$ cat src/rtl/crack_pkg.sv
// Shared types and constants for the ARC4 crack scheduler and its workers.
package crack_pkg;

   localparam int unsigned KEY_W_DEF   = 24;
   localparam logic [7:0]  CT_LEN_ADDR = 8'd0;

   typedef enum logic [2:0] {
      StIdle,
      StCopy,
      StLaunch,
      StRun,
      StDoneGood,
      StDoneBad
   } sched_state_t;

endpackage

$ cat src/rtl/prio_enc.sv
// Lowest-index-wins priority encoder producing both one-hot and binary forms.
module prio_enc #(
   parameter int unsigned N    = 2,
   parameter int unsigned IdxW = (N > 1) ? $clog2(N) : 1
) (
   input  logic [N-1:0]    req,
   output logic [N-1:0]    onehot,
   output logic [IdxW-1:0] idx
);

   // Scan high to low so the lowest set request is the last one written.
   always_comb begin
      onehot = '0;
      idx    = '0;
      for (int i = int'(N) - 1; i >= 0; i--) begin
         if (req[i]) begin
            onehot    = '0;
            onehot[i] = 1'b1;
            idx       = IdxW'(i);
         end
      end
   end

endmodule

$ cat src/rtl/crack_sched.sv
// Copies the length-prefixed ciphertext to all workers, launches them and
// collects the first valid key, aborting the workers that are still searching.
module crack_sched
   import crack_pkg::*;
#(
   parameter int unsigned NUM_WORKERS = 2,
   parameter int unsigned KEY_W       = KEY_W_DEF
) (
   input  logic                         clk,
   input  logic                         rst_n,
   input  logic                         en,
   output logic                         rdy,
   output logic [KEY_W-1:0]             key,
   output logic                         key_valid,
   output logic [7:0]                   ct_addr,
   input  logic [7:0]                   ct_rddata,
   output logic [7:0]                   copy_addr,
   output logic [7:0]                   copy_wrdata,
   output logic                         copy_wren,
   output logic [NUM_WORKERS-1:0]       wk_en,
   output logic [NUM_WORKERS*KEY_W-1:0] wk_base,
   input  logic [NUM_WORKERS-1:0]       wk_rdy,
   input  logic [NUM_WORKERS*KEY_W-1:0] wk_key,
   input  logic [NUM_WORKERS-1:0]       wk_key_valid,
   output logic [NUM_WORKERS-1:0]       wk_abort
);

   localparam int unsigned IdxW = (NUM_WORKERS > 1) ? $clog2(NUM_WORKERS) : 1;

   sched_state_t           state_q, state_d;
   logic                   rdy_q, rdy_d;
   logic [KEY_W-1:0]       key_q, key_d;
   logic                   key_valid_q, key_valid_d;
   logic [7:0]             ct_addr_q, ct_addr_d;
   logic                   rd_pend_q, rd_pend_d;
   logic [8:0]             wr_cnt_q, wr_cnt_d;
   logic [7:0]             len_q, len_d;
   logic [7:0]             cur_len;
   logic [7:0]             copy_addr_q, copy_addr_d;
   logic [7:0]             copy_wrdata_q, copy_wrdata_d;
   logic                   copy_wren_q, copy_wren_d;
   logic [NUM_WORKERS-1:0] wk_en_q, wk_en_d;
   logic [NUM_WORKERS-1:0] wk_abort_q, wk_abort_d;
   logic [NUM_WORKERS-1:0] busy_q, busy_d;
   logic                   first_q, first_d;
   logic [NUM_WORKERS-1:0] good;
   logic [NUM_WORKERS-1:0] win_onehot;
   logic [IdxW-1:0]        win_idx;

   // Workers still show rdy during the first RUN cycle, so their status is ignored then.
   assign good = (state_q == StRun && !first_q) ? (busy_q & wk_rdy & wk_key_valid) : '0;

   prio_enc #(
      .N   (NUM_WORKERS),
      .IdxW(IdxW)
   ) u_prio_enc (
      .req   (good),
      .onehot(win_onehot),
      .idx   (win_idx)
   );

   always_comb begin
      state_d       = state_q;
      rdy_d         = rdy_q;
      key_d         = key_q;
      key_valid_d   = key_valid_q;
      ct_addr_d     = ct_addr_q;
      rd_pend_d     = 1'b0;
      wr_cnt_d      = wr_cnt_q;
      len_d         = len_q;
      cur_len       = len_q;
      copy_addr_d   = copy_addr_q;
      copy_wrdata_d = copy_wrdata_q;
      copy_wren_d   = 1'b0;
      wk_en_d       = '0;
      wk_abort_d    = '0;
      busy_d        = busy_q;
      first_d       = 1'b0;

      unique case (state_q)
         StIdle, StDoneGood, StDoneBad: begin
            if (en) begin
               state_d     = StCopy;
               rdy_d       = 1'b0;
               key_d       = '0;
               key_valid_d = 1'b0;
               ct_addr_d   = '0;
               wr_cnt_d    = '0;
            end
         end
         StCopy: begin
            rd_pend_d = 1'b1;
            // Saturate so a 256-byte copy never starts a second pass.
            if (ct_addr_q != 8'hFF) ct_addr_d = ct_addr_q + 8'd1;
            if (rd_pend_q) begin
               copy_wren_d   = 1'b1;
               copy_addr_d   = wr_cnt_q[7:0];
               copy_wrdata_d = ct_rddata;
               wr_cnt_d      = wr_cnt_q + 9'd1;
               if (wr_cnt_q == {1'b0, CT_LEN_ADDR}) begin
                  len_d   = ct_rddata;
                  cur_len = ct_rddata;
               end
               if (wr_cnt_q == {1'b0, cur_len}) begin
                  state_d   = StLaunch;
                  rd_pend_d = 1'b0;
               end
            end
         end
         StLaunch: begin
            if (&wk_rdy) begin
               wk_en_d = '1;
               busy_d  = '1;
               first_d = 1'b1;
               state_d = StRun;
            end
         end
         StRun: begin
            if (!first_q) begin
               if (|good) begin
                  key_d       = wk_key[win_idx*KEY_W +: KEY_W];
                  key_valid_d = 1'b1;
                  rdy_d       = 1'b1;
                  wk_abort_d  = busy_q & ~wk_rdy & ~win_onehot;
                  busy_d      = '0;
                  state_d     = StDoneGood;
               end else begin
                  busy_d = busy_q & ~wk_rdy;
                  if (busy_d == '0) begin
                     rdy_d   = 1'b1;
                     state_d = StDoneBad;
                  end
               end
            end
         end
         default: state_d = StIdle;
      endcase
   end

   always_ff @(posedge clk) begin
      if (!rst_n) begin
         state_q       <= StIdle;
         rdy_q         <= 1'b1;
         key_q         <= '0;
         key_valid_q   <= 1'b0;
         ct_addr_q     <= '0;
         rd_pend_q     <= 1'b0;
         wr_cnt_q      <= '0;
         len_q         <= '0;
         copy_addr_q   <= '0;
         copy_wrdata_q <= '0;
         copy_wren_q   <= 1'b0;
         wk_en_q       <= '0;
         wk_abort_q    <= '0;
         busy_q        <= '0;
         first_q       <= 1'b0;
      end else begin
         state_q       <= state_d;
         rdy_q         <= rdy_d;
         key_q         <= key_d;
         key_valid_q   <= key_valid_d;
         ct_addr_q     <= ct_addr_d;
         rd_pend_q     <= rd_pend_d;
         wr_cnt_q      <= wr_cnt_d;
         len_q         <= len_d;
         copy_addr_q   <= copy_addr_d;
         copy_wrdata_q <= copy_wrdata_d;
         copy_wren_q   <= copy_wren_d;
         wk_en_q       <= wk_en_d;
         wk_abort_q    <= wk_abort_d;
         busy_q        <= busy_d;
         first_q       <= first_d;
      end
   end

   for (genvar i = 0; i < NUM_WORKERS; i++) begin : g_base
      assign wk_base[i*KEY_W +: KEY_W] = KEY_W'(i);
   end

   assign rdy         = rdy_q;
   assign key         = key_q;
   assign key_valid   = key_valid_q;
   assign ct_addr     = ct_addr_q;
   assign copy_addr   = copy_addr_q;
   assign copy_wrdata = copy_wrdata_q;
   assign copy_wren   = copy_wren_q;
   assign wk_en       = wk_en_q;
   assign wk_abort    = wk_abort_q;

endmodule

$ cat config.mk
export PLATFORM = asap7
export DESIGN_NAME = crack_sched
export DESIGN_NICKNAME = d
export VERILOG_FILES = /design/src/rtl/crack_pkg.sv /design/src/rtl/prio_enc.sv /design/src/rtl/crack_sched.sv
export SDC_FILE = /design/constraint.sdc
export NUM_CORES = 1
export LEC_CHECK = 0
export BUFFER_PORTS_ARGS = -buffer_cell BUFx2_ASAP7_75t_R
export CAP_MARGIN = 40
export CORE_AREA = 1 1 13.9 14.1
export CORNER = TC
export DETAILED_ROUTE_END_ITERATION = 10
export DIE_AREA = 0 0 14.9 15.1
export GPL_TIMING_DRIVEN = 1
export MAX_ROUTING_LAYER = M5
export PLACE_DENSITY_LB_ADDON = 0.05
export SYNTH_ARGS = -nofsm -noshare
export SYNTH_HDL_FRONTEND = slang
export SYNTH_SLANG_ARGS = --single-unit
$ cat constraint.sdc
# times in ps, capacitances in fF
create_clock -name clk -period 435 [get_ports clk]
set_input_delay 0 -clock clk [delete_from_list [all_inputs] [get_ports clk]]
set_output_delay 0 -clock clk [all_outputs]
set_load 3 [all_outputs]
* Yosys cells after proc, flatten, opt, wreduce, memory -nomap -nowiden
Index checks and enable logic that the tools add are counted.
Storage, ports and cells: bits in registers 79
Cells by class: $add $sub $neg 2, $mul 1, equality and inequality tests 15, shift-type cells 1, mux-type cells 43, bitwise logic cells 9, reduce and logical (&&, ||, !) cells 21
Operators by type and width (number):
- $mux 24 | 3
- $pmux 24 s2 | 1
- $shiftx 48x7->24 | 1
- $mux 8 | 5
- $mux 3 | 7
- $mux 9 | 2
- $pmux 9 s2 | 1
- $pmux 8 s2 | 1
- $mux 2 | 7
- $mux 1 | 12
- $ne 2x2->1 const B | 6
- $pmux 3 s4 | 1
- $add 9x1->9 const B | 1
- $eq 9x8->1 | 1
- $logic_not 9->1 | 1
- $reduce_and 3->1 | 3
- $add 8x1->8 const B | 1
- $and 2x2->2 | 4
- $ne 8x8->1 const B | 1
- $reduce_and 2->1 | 4
- $reduce_and 4->1 | 2
- $eq 3x2->1 const B | 2
- $eq 3x3->1 const B | 2
- $reduce_and 6->1 | 1
- other kinds (16) | 22

* Longest topological paths before layout
Gate-level depths: netlist of run 1.
depth after elaboration 10, mapped depth 10, mapped depth without buffers 7

* Modules after synthesis
A second synthesis of run 1 with hierarchy kept.
Unflattened totals: cells, all modules 562, area, all modules 65.420 um2
By module, submodules not included:
- crack_sched | times used 1, cells an instance 558, area each 65.071 um2, seq. area each 22.453 um2
- prio_enc | times used 1, cells an instance 4, area each 0.350 um2, seq. area each 0.000 um2

* Least setup slack after synthesis of run 1
OpenSTA, ideal clock, no wires.
path kind register to register, start reg wr_cnt_q[2], end reg state_q[1], library setup time 21.6 ps, arrival 303.1 ps, setup slack 110.3 ps, cell stages (with the launch flop) 10, path through DFFHQNx1 -> BUFx6f -> AND4x1 -> BUFx6f -> AND5x1 -> AOI211x1 -> OR4x1 -> OR5x1 -> OR2x2 -> AOI21x1
On the way: cells in the longest elaborated chain, start to end 7
Ends and longest elaborated chain:
- start, declared | RTL line crack_sched.sv:36 | logic [8:0] wr_cnt_q, wr_cnt_d;
- start signal, assigned | RTL line crack_sched.sv:164 | wr_cnt_q <= wr_cnt_d;
- $logic_not 9->1 | RTL line crack_sched.sv:100 | if (wr_cnt_q == {1'b0, CT_LEN_ADDR}) begin
- $mux 8
- $mux 8 | RTL line crack_sched.sv:95 | if (rd_pend_q) begin
- $mux 8 | RTL line crack_sched.sv:80 | unique case (state_q)
- $eq 9x8->1 * | RTL line crack_sched.sv:104 | if (wr_cnt_q == {1'b0, cur_len}) begin
- $ne 2x2->1 (no source line) *
- $reduce_and 6->1 (no source line) *
- end signal, assigned | RTL line crack_sched.sv:142 | state_q <= StIdle;
- end signal, assigned | RTL line crack_sched.sv:158 | state_q <= state_d;
- end, declared | RTL line crack_sched.sv:30 | sched_state_t state_q, state_d;
Mark *: on every way between the ends. The rest lies on a longest branch, timed or not. The select of a mux whose other input is x is not followed. A chain may end at the register's enable or synchronous reset.

* Final worst setup path of run 1
start reg state_q[0], end reg key_q[3] (netlist: key[3])
On the way: cells in the longest elaborated chain, start to end 10, elaborated cells on any way between the ends 20, those cells by class 1 x mul; 6 x eq/ne; 1 x shift; 6 x mux; 6 x reduce/logical
Ends and longest elaborated chain:
- $eq 3x2->1 | RTL line crack_sched.sv:51, crack_sched.sv:80
- $logic_and 1x1->1 | RTL line crack_sched.sv:51 | assign good = (state_q == StRun && !first_q) ? (busy_q & wk_rdy & wk_key_valid) : '0;
- $mux 2 | RTL line crack_sched.sv:51
- $mux 1 (2 in series) | RTL line prio_enc.sv:16 | if (req[i]) begin
- $mul 1x2->3 | RTL line crack_sched.sv:121 | key_d = wk_key[win_idx*KEY_W +: KEY_W];
- $shiftx 48x7->24 | RTL line crack_sched.sv:121
- $mux 24 | RTL line crack_sched.sv:120 | if (|good) begin
- $mux 24 | RTL line crack_sched.sv:119 | if (!first_q) begin
- $pmux 24 s2 | RTL line crack_sched.sv:80
- end signal, assigned | RTL line crack_sched.sv:160 | key_q <= key_d;
- end, declared | RTL line crack_sched.sv:32 | logic [KEY_W-1:0] key_q, key_d;
Several ways; a longest one is shown, not always the timed one. The select of a mux whose other input is x is not followed.

==> results.txt, run 1 <==
Outcome - completed
Hold Vio Cnt, Final - 0
CP top delay family - simple AND/OR/NAND/NOR gates
Most frequent cell after synthesis - INVx1
Post-route DRC violation count - 0
GR Util M4 - 0.01819
Later-pin clock latency in the skew report - 64 ps
FMAX - 2735 MHz
Drt via density - 6.252
Routed WL per cell - 1.818 um
Crit path required time - 488 ps
Critical path buffer and inverter count - 2
Sequential power share - 0.488
CTS max path bufs - 2
Post-synthesis sequential area ratio - 0.3450
Area delta synth->final - 20.63%
Critical path class - flop to flop
Unrepaired setup endpoints after global routing - no
Fin crit share - 0.8406
Share of layout cells above drive strength 1 - 0.4139
Leak - 75.07 nW
GP Congestion - 0.5840
Post-CTS Setup Bufs - 0
Worst Max-Slew Pin Slew - 202.8 ps
Vias in the first global route - 4966
# diodes - 0
Combinational Power Share - 0.167
Remaining global-route overflow - 0
Critical Path Sink Type - flop
GR peak layer - M2
Maxcap violations - 0
IO Port Bufs - 117
Smallest hold slack - 3.332 ps
CTS clk-pin slew, worst paths - 24 ps
Crit path max fanout - 24
Largest stage delay, worst path - 87 ps
CTS Root Cell - BUFx4
Pwr/cell area - 5686 mW/mm2
CTS H-Tree Depth - 3
Crit path time final - 365.7 ps
DR iter-0 viols - 95
Rel. slew slack - 0.3661
Row cnt - 48
Initial core utilization - 0.3908
Cell count after synthesis - 567
Slew Viols, Final - 0
Fin util - 0.4714
Mapped cell area - 65.09 um2
YS warnings - 1
Net Switching - 118.9 uW
Most common flop cell mapped by yosys - DFFHQNx1
Critical Path AT - 419 ps
ANT nets after route - 0
Total wire length - 1505 um
Switching share of total power - 0.2663
Grt M3 use - 0.1582
Worst-path cell chain - INVx1 > AND3x1 > AND2x2 > NAND2x1 > AO21x1 > BUFx2 > AO21x1 > AND2x2
M2 usage - 0.1786
Worst vdd ir - 0.001793 V
Asr flop ratio synth - 0
Iteration count of the initial detailed-routing pass - 4
Placed cell areas - 71.38 um2
# setup viols final - 0
Die X - 14.90 um
Fin nets - 790
Syn Area/Cell - 0.1148 um2
Clock network power share - 0.345
Die Y - 15.10 um
CTS Buf Count - 9
Vias - 5177
Top-area cell type share of the netlist area - 0.3450
Largest net degree at the start of global routing - 61
First-pass GRT wire length - 2383 um
Clock sinks - 77
Worst hold path class - input pin to flop
Synth cell types - 41
Startpoint types - flop
TNS Setup - 0 ps
GRT Total Usage - 0.1052
P_int - 327.5 uW
CTS tree - done
Seq cells post-synth - 77
Critical-path top delay cell - DFFHQNx1
Top cells by count, synth - 82 x INVx1, 77 x BUFx2, 77 x DFFHQNx1, 70 x AO21x1, 46 x AND3x1
Top area cells in the synthesized netlist - DFFHQNx1 34%, AO21x1 9.4%, BUFx2 8.6%
Final Instance Area - 78.51 um2
Core ar. - 166.6 um2
Detailed Place HPWL - 1063 um
Post-synth top area cell - DFFHQNx1
Worst Skew - 4.077 ps
Full die area - 225.0 um2
IO Count - 166
==> kinds of logic (layout without fill, tap and decap cells) <==
logic type                after synthesis  in the layout  synth area share
and+or+nand+nor                       178            178            0.2513
buffers and inverters                 174            293            0.1732
AOI/OAI and AO/OA                     130            130            0.2139
DFF                                    77             77            0.3450
xor gates and xnor gates                6              6           0.01523
other                                   2             48          0.001344
==> per-stage QoR <==
step	power, mW	instances	setup WS, ps
after floorplan	0.2825	613	110.3
after global placement	0.2908	741	81.81
after detailed placement	0.2905	741	78.25
after CTS	0.4484	822	69.19
after global routing	0.4599	828	52.61
final	0.4464	828	69.33
==> sequential cells by signal (all words and copies together) (netlist names), 2 cells and up <==
signal / flops
key: 24
wr_cnt_q: 9
copy_addr: 8
copy_wrdata: 8
ct_addr: 8
len_q: 8
state_q: 3
busy_q: 2
wk_abort: 2
==> path summary, 6_finish.rpt <==
| check | slack [ps] | endpoint | from | cells after the start |
|---|---|---|---|---|
| max | 69 | key[3] | state_q[0] | 8 |
| min | 3 | key[7] | wk_key[31] | 5 |
| max reg2reg | 69 | key[3] | state_q[0] | 8 |
| min reg2reg | 61 | len_q[5] | len_q[5] | 1 |
==> metal layers <==
metal / vias to the layer above / wire [um]
M5: 0 / 89
M4: 102 / 94
M2: 2688 / 623
M1: 2093 / -
M7: - / 0
M6: 0 / 0
M3: 294 / 698
==> cell type report <==
type | instances | area (um2)
sequential | 77 | 22.45
inverter | 83 | 3.645
tie | 48 | 2.100
timing repair buffer | 194 | 14.29
clock buffer | 15 | 1.881
tap | 96 | 2.799
clock inverter | 1 | 0.07290
fill | 951 | 88.05
multi-input combinational | 314 | 31.27
==> cell usage in the layout (no fill, tap or decap), types with 3 or more instances in the layout <==
| master | count |
|---|---|
| TIELOx1 | 47 |
| OR3x1 | 10 |
| NOR2x1 | 34 |
| AND5x1 | 3 |
| BUFx4 | 9 |
| BUFx4f | 3 |
| XNOR2x2 | 4 |
| AND3x1 | 46 |
| NAND2x1 | 22 |
| OR2x2 | 4 |
| OR5x1 | 6 |
| OA211x2 | 28 |
| OA21x2 | 9 |
| INVx1 | 82 |
| DFFHQNx1 | 77 |
| AOI211x1 | 5 |
| BUFx10 | 3 |
| AO21x1 | 70 |
| BUFx3 | 5 |
| AO31x2 | 3 |
| BUFx2 | 188 |
| AND2x2 | 33 |
| OR4x1 | 5 |
| AOI21x1 | 7 |
| AND4x1 | 7 |
==> power groups by stage <==
stage	sequential (mW)	clock, mW	combinational [mW]
after floorplan	0.225	0	0.0572
after global placement	0.227	0	0.0639
after detailed placement	0.227	0	0.0636
after CTS	0.218	0.157	0.0737
after global routing	0.218	0.163	0.0785
final	0.218	0.154	0.0746
==> tightest hold or removal path, stage by stage <==
cell and delay [ps]:
BUFx2 15, AND3x1 14, AO21x1 17, AO21x1 19
AND2x2 18
==> timing repair <==
item	in CTS	in global routing
resized for setup	0	0
hold buffers	65	6
hold endpoints to repair	49	8
Power figures use the tool's default switching activity.
==> inputs of run 2 (changes only) <==
--- a/config.mk
+++ b/config.mk
@@ -5,12 +5,13 @@
 export SDC_FILE = /design/constraint.sdc
 export NUM_CORES = 1
 export LEC_CHECK = 0
+export ABC_AREA = 1
 export BUFFER_PORTS_ARGS = -buffer_cell BUFx2_ASAP7_75t_R
 export CAP_MARGIN = 40
-export CORE_AREA = 1 1 13.9 14.1
+export CORE_AREA = 1 1 14.3 14.5
 export CORNER = TC
 export DETAILED_ROUTE_END_ITERATION = 10
-export DIE_AREA = 0 0 14.9 15.1
+export DIE_AREA = 0 0 15.3 15.5
 export GPL_TIMING_DRIVEN = 1
 export MAX_ROUTING_LAYER = M5
 export PLACE_DENSITY_LB_ADDON = 0.05
==> constraint.sdc (replaced) <==
# times in ps, capacitances in fF
create_clock -name clk -period 300 [get_ports clk]
set_input_delay 0 -clock clk [delete_from_list [all_inputs] [get_ports clk]]
set_output_delay 0 -clock clk [all_outputs]
set_load 3 [all_outputs]
==> results.txt, run 2 <==
Outcome - finished, violations left
Failing checks - negative setup slack
Later-pin clock latency in the skew report - 64 ps (about the same)
CTS max path bufs - 2 (unchanged)
Placed cell areas - 82.62 um2 (+16%)
Post-route DRC violation count - 0 (unchanged)
Worst Max-Slew Pin Slew - 116.2 ps (-86.61 ps)
Die Y - 15.50 um (+2.6%)
Fin nets - 930 (+18%)
Core ar. - 175.0 um2 (+5.1%)
Worst vdd ir - 0.004759 V (+170%)
Critical Path Sink Type - flop
Crit path required time - 362 ps (-126 ps)
ANT nets after route - 0 (unchanged)
Hold Vio Cnt, Final - 0 (unchanged)
Asr flop ratio synth - 0 (unchanged)
Worst Skew - 4.402 ps (+0.3249 ps)
Post-synthesis xor/xnor area fraction - 0.004612 (-0.01062)
Final Instance Area - 90.56 um2 (+15%)
Mapped cell area - 69.55 um2 (+6.9%)
CP top delay family - simple AND/OR/NAND/NOR gates
CTS H-Tree Depth - 3 (unchanged)
WL M3 - 690 um (-1.1%)
Top cells by count, synth - 126 x INVx1, 77 x DFFHQNx1, 70 x BUFx2, 65 x AND2x2, 58 x AO21x1
Rel. slew slack - 0.6368 (+0.2706)
Cell count after synthesis - 645 (+14%)
Synth cell types - 32 (-22%)
R2R cell count - 14 (+6)
Worst hold path class - input pin to flop
TNS Setup - -258.1 ps (-258.1 ps)
Largest register FFs - 24 (unchanged)
CTS Root Cell - BUFx4
Critical path buffer and inverter count - 4 (+2)
Unrepaired setup endpoints after global routing - yes
Most common flop cell mapped by yosys - DFFHQNx1
Adder-Cell Fraction of Synth Area - 0 (unchanged)
Top-area cell type share of the netlist area - 0.3229 (-0.02213)
Syn Area/Cell - 0.1078 um2 (-6.1%)
Detailed Place HPWL - 1198 um (+13%)
Largest stage delay, worst path - 64 ps (-23 ps)
FMAX - 3152 MHz (+15%)
Top area cells in the synthesized netlist - DFFHQNx1 32%, AND2x2 8.2%, INVx1 7.9%
Vias - 5529 (+6.8%)
IO Port Bufs - 117 (unchanged)
DRT M2 WL - 664 um (+6.6%)
Initial core utilization - 0.3973 (+0.006581)
Slew Viols, Final - 0 (unchanged)
Largest family of logic cells by synthesized area - simple AND/OR/NAND/NOR gates
Iteration count of the initial detailed-routing pass - 2 (-2)
CTS clk-pin slew, worst paths - 25 ps (about the same)
Most frequent cell after synthesis - INVx1
Drt via density - 5.700 (-8.8%)
Most frequent cells in the layout - 165 x BUFx2, 122 x INVx1, 77 x DFFHQNx1, 68 x BUFx3, 61 x AND2x2
Critical path class - flop to flop
# diodes - 0 (unchanged)
Row cnt - 49 (+2.1%)
FF-to-FF End - wr_cnt_q[7]
YS warnings - 1 (unchanged)
Post-synth top area cell - DFFHQNx1
Total wire length - 1577 um (+4.8%)
Endpoint, Worst Hold - wr_cnt_q[8]
# setup viols final - 30 (+30)
CTS Buf Count - 9 (unchanged)
Hold_sp - en
Routed WL per cell - 1.626 um (-11%)
Post-synthesis sequential area ratio - 0.3229 (-0.02213)
Seq cells post-synth - 77 (unchanged)
CTS tree - done
Worst-path cell chain - INVx2 > NOR2x1 > NOR2x1 > NAND2x2 > NAND2x2 > INVx2 > OR3x2 > NOR2x2 > AND2x4 > INVx2 > OR3x1 > BUFx3 > OAI21x1 > NOR2x2
Setup ws final - -17.27 ps (-86.60 ps)
Fin crit share - 1.058 (+0.2169)
DR iter-0 viols - 63 (-34%)
Remaining global-route overflow - 0 (unchanged)
Clock sinks - 77 (unchanged)
Reg2reg start - state_q[2]
WL M4 - 129 um (+37%)
Pwr/cell area - 11100 mW/mm2 (+95%)
Full die area - 237.2 um2 (+5.4%)
GRT Total Usage - 0.1067 (+0.001442)
Simple-gate share of the synthesized area - 0.2862 (+0.03482)
IO Count - 166 (unchanged)
Critical-path top delay cell - DFFHQNx1
Hold Path Stages - 7 (+2)
FILL cells - 1017 (+6.9%)
First-pass GRT wire length - 2546 um (+6.8%)
Critical Path AT - 379 ps (-40 ps)
Leak - 92.31 nW (+23%)
Crit path time final - 317.3 ps (-48.40 ps)
Most common cell on crit path - INVx2
Startpoint types - flop
Most common cell after layout, fill and taps aside - BUFx2
Flop2flop setup slack - -17 ps (-87 ps)
GP Congestion - 0.5983 (+2.4%)
Die X - 15.30 um (+2.7%)
Area delta synth->final - 30.21%
Compound-Gate Fraction of Synth Area - 0.2170 (+0.003047)
Vias in the first global route - 5433 (+9.4%)
Share of layout cells above drive strength 1 - 0.4610 (+0.04707)
Crit path max fanout - 3 (-88%)
Largest net degree at the start of global routing - 35 (-43%)
Maxcap violations - 0 (unchanged)
-- run 2: cell count changes after synthesis, sizes merged, moves of 11 or more --
| cell | change |
|---|---|
| OA211 | -17 |
| INV | +48 |
| AND2 | +32 |
| NAND2 | +18 |
| AO21 | -11 |
| OA21 | +27 |
| NOR2 | +22 |
| OAI21 | +19 |
| BUF | -14 |
| AND3 | -25 |
-- run 2: tightest hold or removal path, delay by kind of cell --
kind	cells	cell delay, ps
AND/OR/NAND/NOR	3	32
AO/OA/AOI/OAI	1	10
buffers and inverters	3	40
-- run 2: routing by layer --
layer,vias up,share of wire,GRT usage
M7,-,0,-
M6,0,0,-
M5,0,0.058,0.03265
M4,101,0.082,0.02129
M3,276,0.44,0.1526
M2,2806,0.42,0.1957
M1,2346,-,-
-- run 2: worst max-delay path by stage --
stage | depth (start not counted) | startpoint | to
4_1_cts | 14 | state_q[2] | wr_cnt_q[7]
5_1_grt | 14 | state_q[2] | wr_cnt_q[7]
3_5_place_dp | 12 | wr_cnt_q[5] | state_q[2]
3_3_place_gp | 12 | wr_cnt_q[5] | state_q[2]
2_1_floorplan | 13 | state_q[0] | wr_cnt_q[7]
6_report | 14 | state_q[2] | wr_cnt_q[7]
-- run 2: timing repair --
action / in CTS / in global routing
setup buffers: 9 / 5
endpoints found under the setup margin: 31 / 52
pin swaps: 22 / 7
hold endpoints to repair: 36 / 0
gates resized for setup: 14 / 3
gates cloned: 3 / 0
hold buffers: 48 / 0
-- run 2: cells by family (layout without fill, tap and decap cells) --
| group | count (synthesis) | after routing |
|---|---|---|
| flip-flops | 77 | 77 |
| AO/OA/AOI/OAI | 146 | 146 |
| buffers and inverters | 208 | 388 |
| AND/OR/NAND/NOR | 210 | 211 |
| other | 2 | 48 |
| XOR/XNOR | 2 | 2 |
-- run 2: metrics by stage --
step / hold slack, ps / power, mW / util / setup WS (ps) / cells
CTS: 1.836 / 1.003 / 0.5143 / -16.59 / 965
global route: 0.2147 / 1.043 / 0.5174 / -32.62 / 970
detailed placement: 24.76 / 0.7478 / 0.4721 / -18.95 / 889
global placement: 24.77 / 0.7461 / 0.4721 / -18.40 / 889
floorplan: 2.770 / 0.6553 / - / -42.45 / 691
finish: 3.884 / 1.005 / 0.5174 / -17.27 / 970
-- run 2: report_power, final --
part	leakage [nW]	switching, mW	internal [mW]	total, mW
registers	16.9	0.0136	0.342	0.356
clock network	2.82	0.112	0.126	0.237
logic	72.6	0.229	0.184	0.412
total	92.3	0.354	0.652	1.01
-- run 2: layout make-up --
class / instances / area, um2 / share of cell area
Timing Repair Buffer: 241 / 19.09 / 0.2108
Multi-Input combinational cell: 359 / 36.07 / 0.3983
Clock inverter: 3 / 0.2479 / 0.002737
Sequential cell: 77 / 22.45 / 0.2479
Tap cell: 98 / 2.858 / 0.03156
Inverter: 131 / 5.861 / 0.06472
Tie cell: 48 / 2.100 / 0.02318
Clock buffer: 13 / 1.881 / 0.02077
==> inputs of run 3 (changes only) <==
--- a/config.mk
+++ b/config.mk
@@ -8,13 +8,14 @@
 export ABC_AREA = 1
 export BUFFER_PORTS_ARGS = -buffer_cell BUFx2_ASAP7_75t_R
 export CAP_MARGIN = 40
-export CORE_AREA = 1 1 14.3 14.5
+export CORE_AREA = 1 1 16.9 12.4
 export CORNER = TC
 export DETAILED_ROUTE_END_ITERATION = 10
-export DIE_AREA = 0 0 15.3 15.5
+export DIE_AREA = 0 0 17.9 13.4
 export GPL_TIMING_DRIVEN = 1
 export MAX_ROUTING_LAYER = M5
 export PLACE_DENSITY_LB_ADDON = 0.05
+export REMOVE_ABC_BUFFERS = 1
 export SYNTH_ARGS = -nofsm -noshare
 export SYNTH_HDL_FRONTEND = slang
 export SYNTH_SLANG_ARGS = --single-unit
==> results.txt, run 3 (synthesis results as in run 2) <==
# diodes - 0 (unchanged)
First-pass GRT wire length - 2509 um (-1.5%)
Crit path max fanout - 5 (+2)
Initial core utilization - 0.3971 (about the same)
Die X - 17.90 um (+17%)
Largest register FFs - 24 (unchanged)
DR iter-0 viols - 71 (+13%)
Critical path destination - state_q[0]
Crit path required time - 350 ps (-12 ps)
Hold Vio Cnt, Final - 0 (unchanged)
Full die area - 239.9 um2 (+1.1%)
Iteration count of the initial detailed-routing pass - 3 (+1)
CTS clk-pin slew, worst paths - 25 ps (about the same)
Rel. slew slack - 0.7096 (+0.07282)
Failing checks - negative setup slack
Leak - 92.11 nW (-0.22%)
CTS Buf Count - 9 (unchanged)
Outcome - finished, violations left
Worst Skew - 4.415 ps (+0.01332 ps)
Die Y - 13.40 um (-14%)
FMAX - 3161 MHz (+0.30%)
Most frequent cells in the layout - 169 x BUFx2, 124 x INVx1, 77 x DFFHQNx1, 63 x AND2x2, 62 x BUFx3
Fin util - 0.5144 (-0.003009)
Remaining global-route overflow - 0 (unchanged)
Clock sinks - 77 (unchanged)
Critical path class - flop to flop
Unrepaired setup endpoints after global routing - yes
Pwr/cell area - 10950 mW/mm2 (-1.4%)
CTS H-Tree Depth - 3 (unchanged)
Crit path time final - 316.3 ps (-0.9408 ps)
Core ar. - 175.2 um2 (about the same)
IO Count - 166 (unchanged)
Largest net degree at the start of global routing - 49 (+40%)
Worst hold path class - input pin to flop
GRT Total Usage - 0.1039 (-0.002778)
Worst Max-Slew Pin Slew - 92.93 ps (-23.30 ps)
FF-to-FF End - state_q[0]
Fin nets - 928 (-0.22%)
Critical Path AT - 366 ps (-13 ps)
CTS max path bufs - 2 (unchanged)
Maxcap violations - 0 (unchanged)
Critical Path Source - wr_cnt_q[4]
Later-pin clock latency in the skew report - 64 ps (about the same)
Fin crit share - 1.054 (-0.003136)
Vias - 5554 (+0.45%)
Row cnt - 41 (-16%)
IO Port Bufs - 117 (unchanged)
Area delta synth->final - 29.54%
ANT nets after route - 0 (unchanged)
Hold_sp - wk_key[12]
R2R cell count - 10 (-4)
Worst vdd ir - 0.003990 V (-16%)
Placement Setup Slack - -25.23 ps (-6.277 ps)
Detailed Place HPWL - 1181 um (-1.4%)
CTS Root Cell - BUFx4
Most common cell after layout, fill and taps aside - BUFx2
Worst-path cell chain - AND2x2 > INVx1 > NOR2x2 > NOR2x1 > NOR2x2 > XOR2x2 > NAND3x1 > OAI21x1 > NAND3x1 > AOI21x1
Vias in the first global route - 5517 (+1.5%)
GP Congestion - 0.6282 (+5.0%)
# setup viols final - 16 (-47%)
Post-route DRC violation count - 0 (unchanged)
Startpoint types - flop
Largest stage delay, worst path - 68 ps (+4 ps)
Total wire length - 1550 um (-1.7%)
Routed WL per cell - 1.628 um (+0.15%)
Critical Path Sink Type - flop
Setup ws final - -16.33 ps (+0.9408 ps)
Critical-path top delay cell - DFFHQNx1
Share of layout cells above drive strength 1 - 0.4632 (+0.002209)
CTS tree - done
Slew Viols, Final - 0 (unchanged)
Flop2flop setup slack - -16 ps (about the same)
Drt via density - 5.834 (+2.4%)
Reg2reg start - wr_cnt_q[4]
==> run 3: critical path: cells and delay by family (launching register included) <==
| family | cells | cell delay [ps] |
|---|---|---|
| buffers and inverters | 1 | 25 |
| AOI/OAI and AO/OA | 2 | 37 |
| DFF | 1 | 68 |
| and+or+nand+nor | 6 | 130 |
| xor gates and xnor gates | 1 | 38 |
==> run 3: worst min-delay path by stage <==
stage / endpoint / depth (start not counted)
finish: key[12] / 6
global route: key[6] / 5
CTS: key[6] / 6
detailed placement: wk_en[0] / 2
global placement: wk_en[0] / 2
floorplan: state_q[1] / 2
==> run 3: cell type report <==
cell class	instances	area (um2)
inverter	131	5.832
fill	986	85.06
tap	82	2.391
clock inverter	1	0.1021
timing repair buffer	239	19.19
clock buffer	15	1.750
tie	48	2.100
multi-input combinational	359	36.28
sequential	77	22.45
==> run 3: metrics by stage <==
step	cells	total power, mW	cell area (um2)	hold WS [ps]	TNS, ps
3_3_place_gp	872	0.7474	82.33	24.20	-186.8
6_report	952	0.9861	90.09	3.740	-75.47
5_1_grt	952	1.024	90.09	0.3581	-367.5
2_1_floorplan	614	0.6304	65.67	0.4612	-3975
3_5_place_dp	872	0.7488	82.33	24.21	-263.7
4_1_cts	947	0.9827	89.24	1.567	-140.2
==> run 3: power breakdown <==
part	switching, mW	internal (mW)
clock	0.107	0.105
combinational	0.232	0.186
sequential	0.0138	0.342
total	0.352	0.634
==> run 3: repair_timing <==
action	4_1_cts	5_1_grt
pin swaps	15	8
cloned	1	0
setup buffers	7	5
hold buffers	51	0
endpoints found under the hold margin	41	0
resized for setup	11	11
setup endpoints to repair	31	38
==> run 3: metal layers <==
metal | wire, um | vias to the layer above | GRT usage
M7 | 0 | - | -
M6 | 0 | 0 | -
M5 | 66 | 0 | 0.02623
M4 | 120 | 88 | 0.02911
M3 | 663 | 263 | 0.1452
M2 | 699 | 2860 | 0.1912
M1 | - | 2343 | -
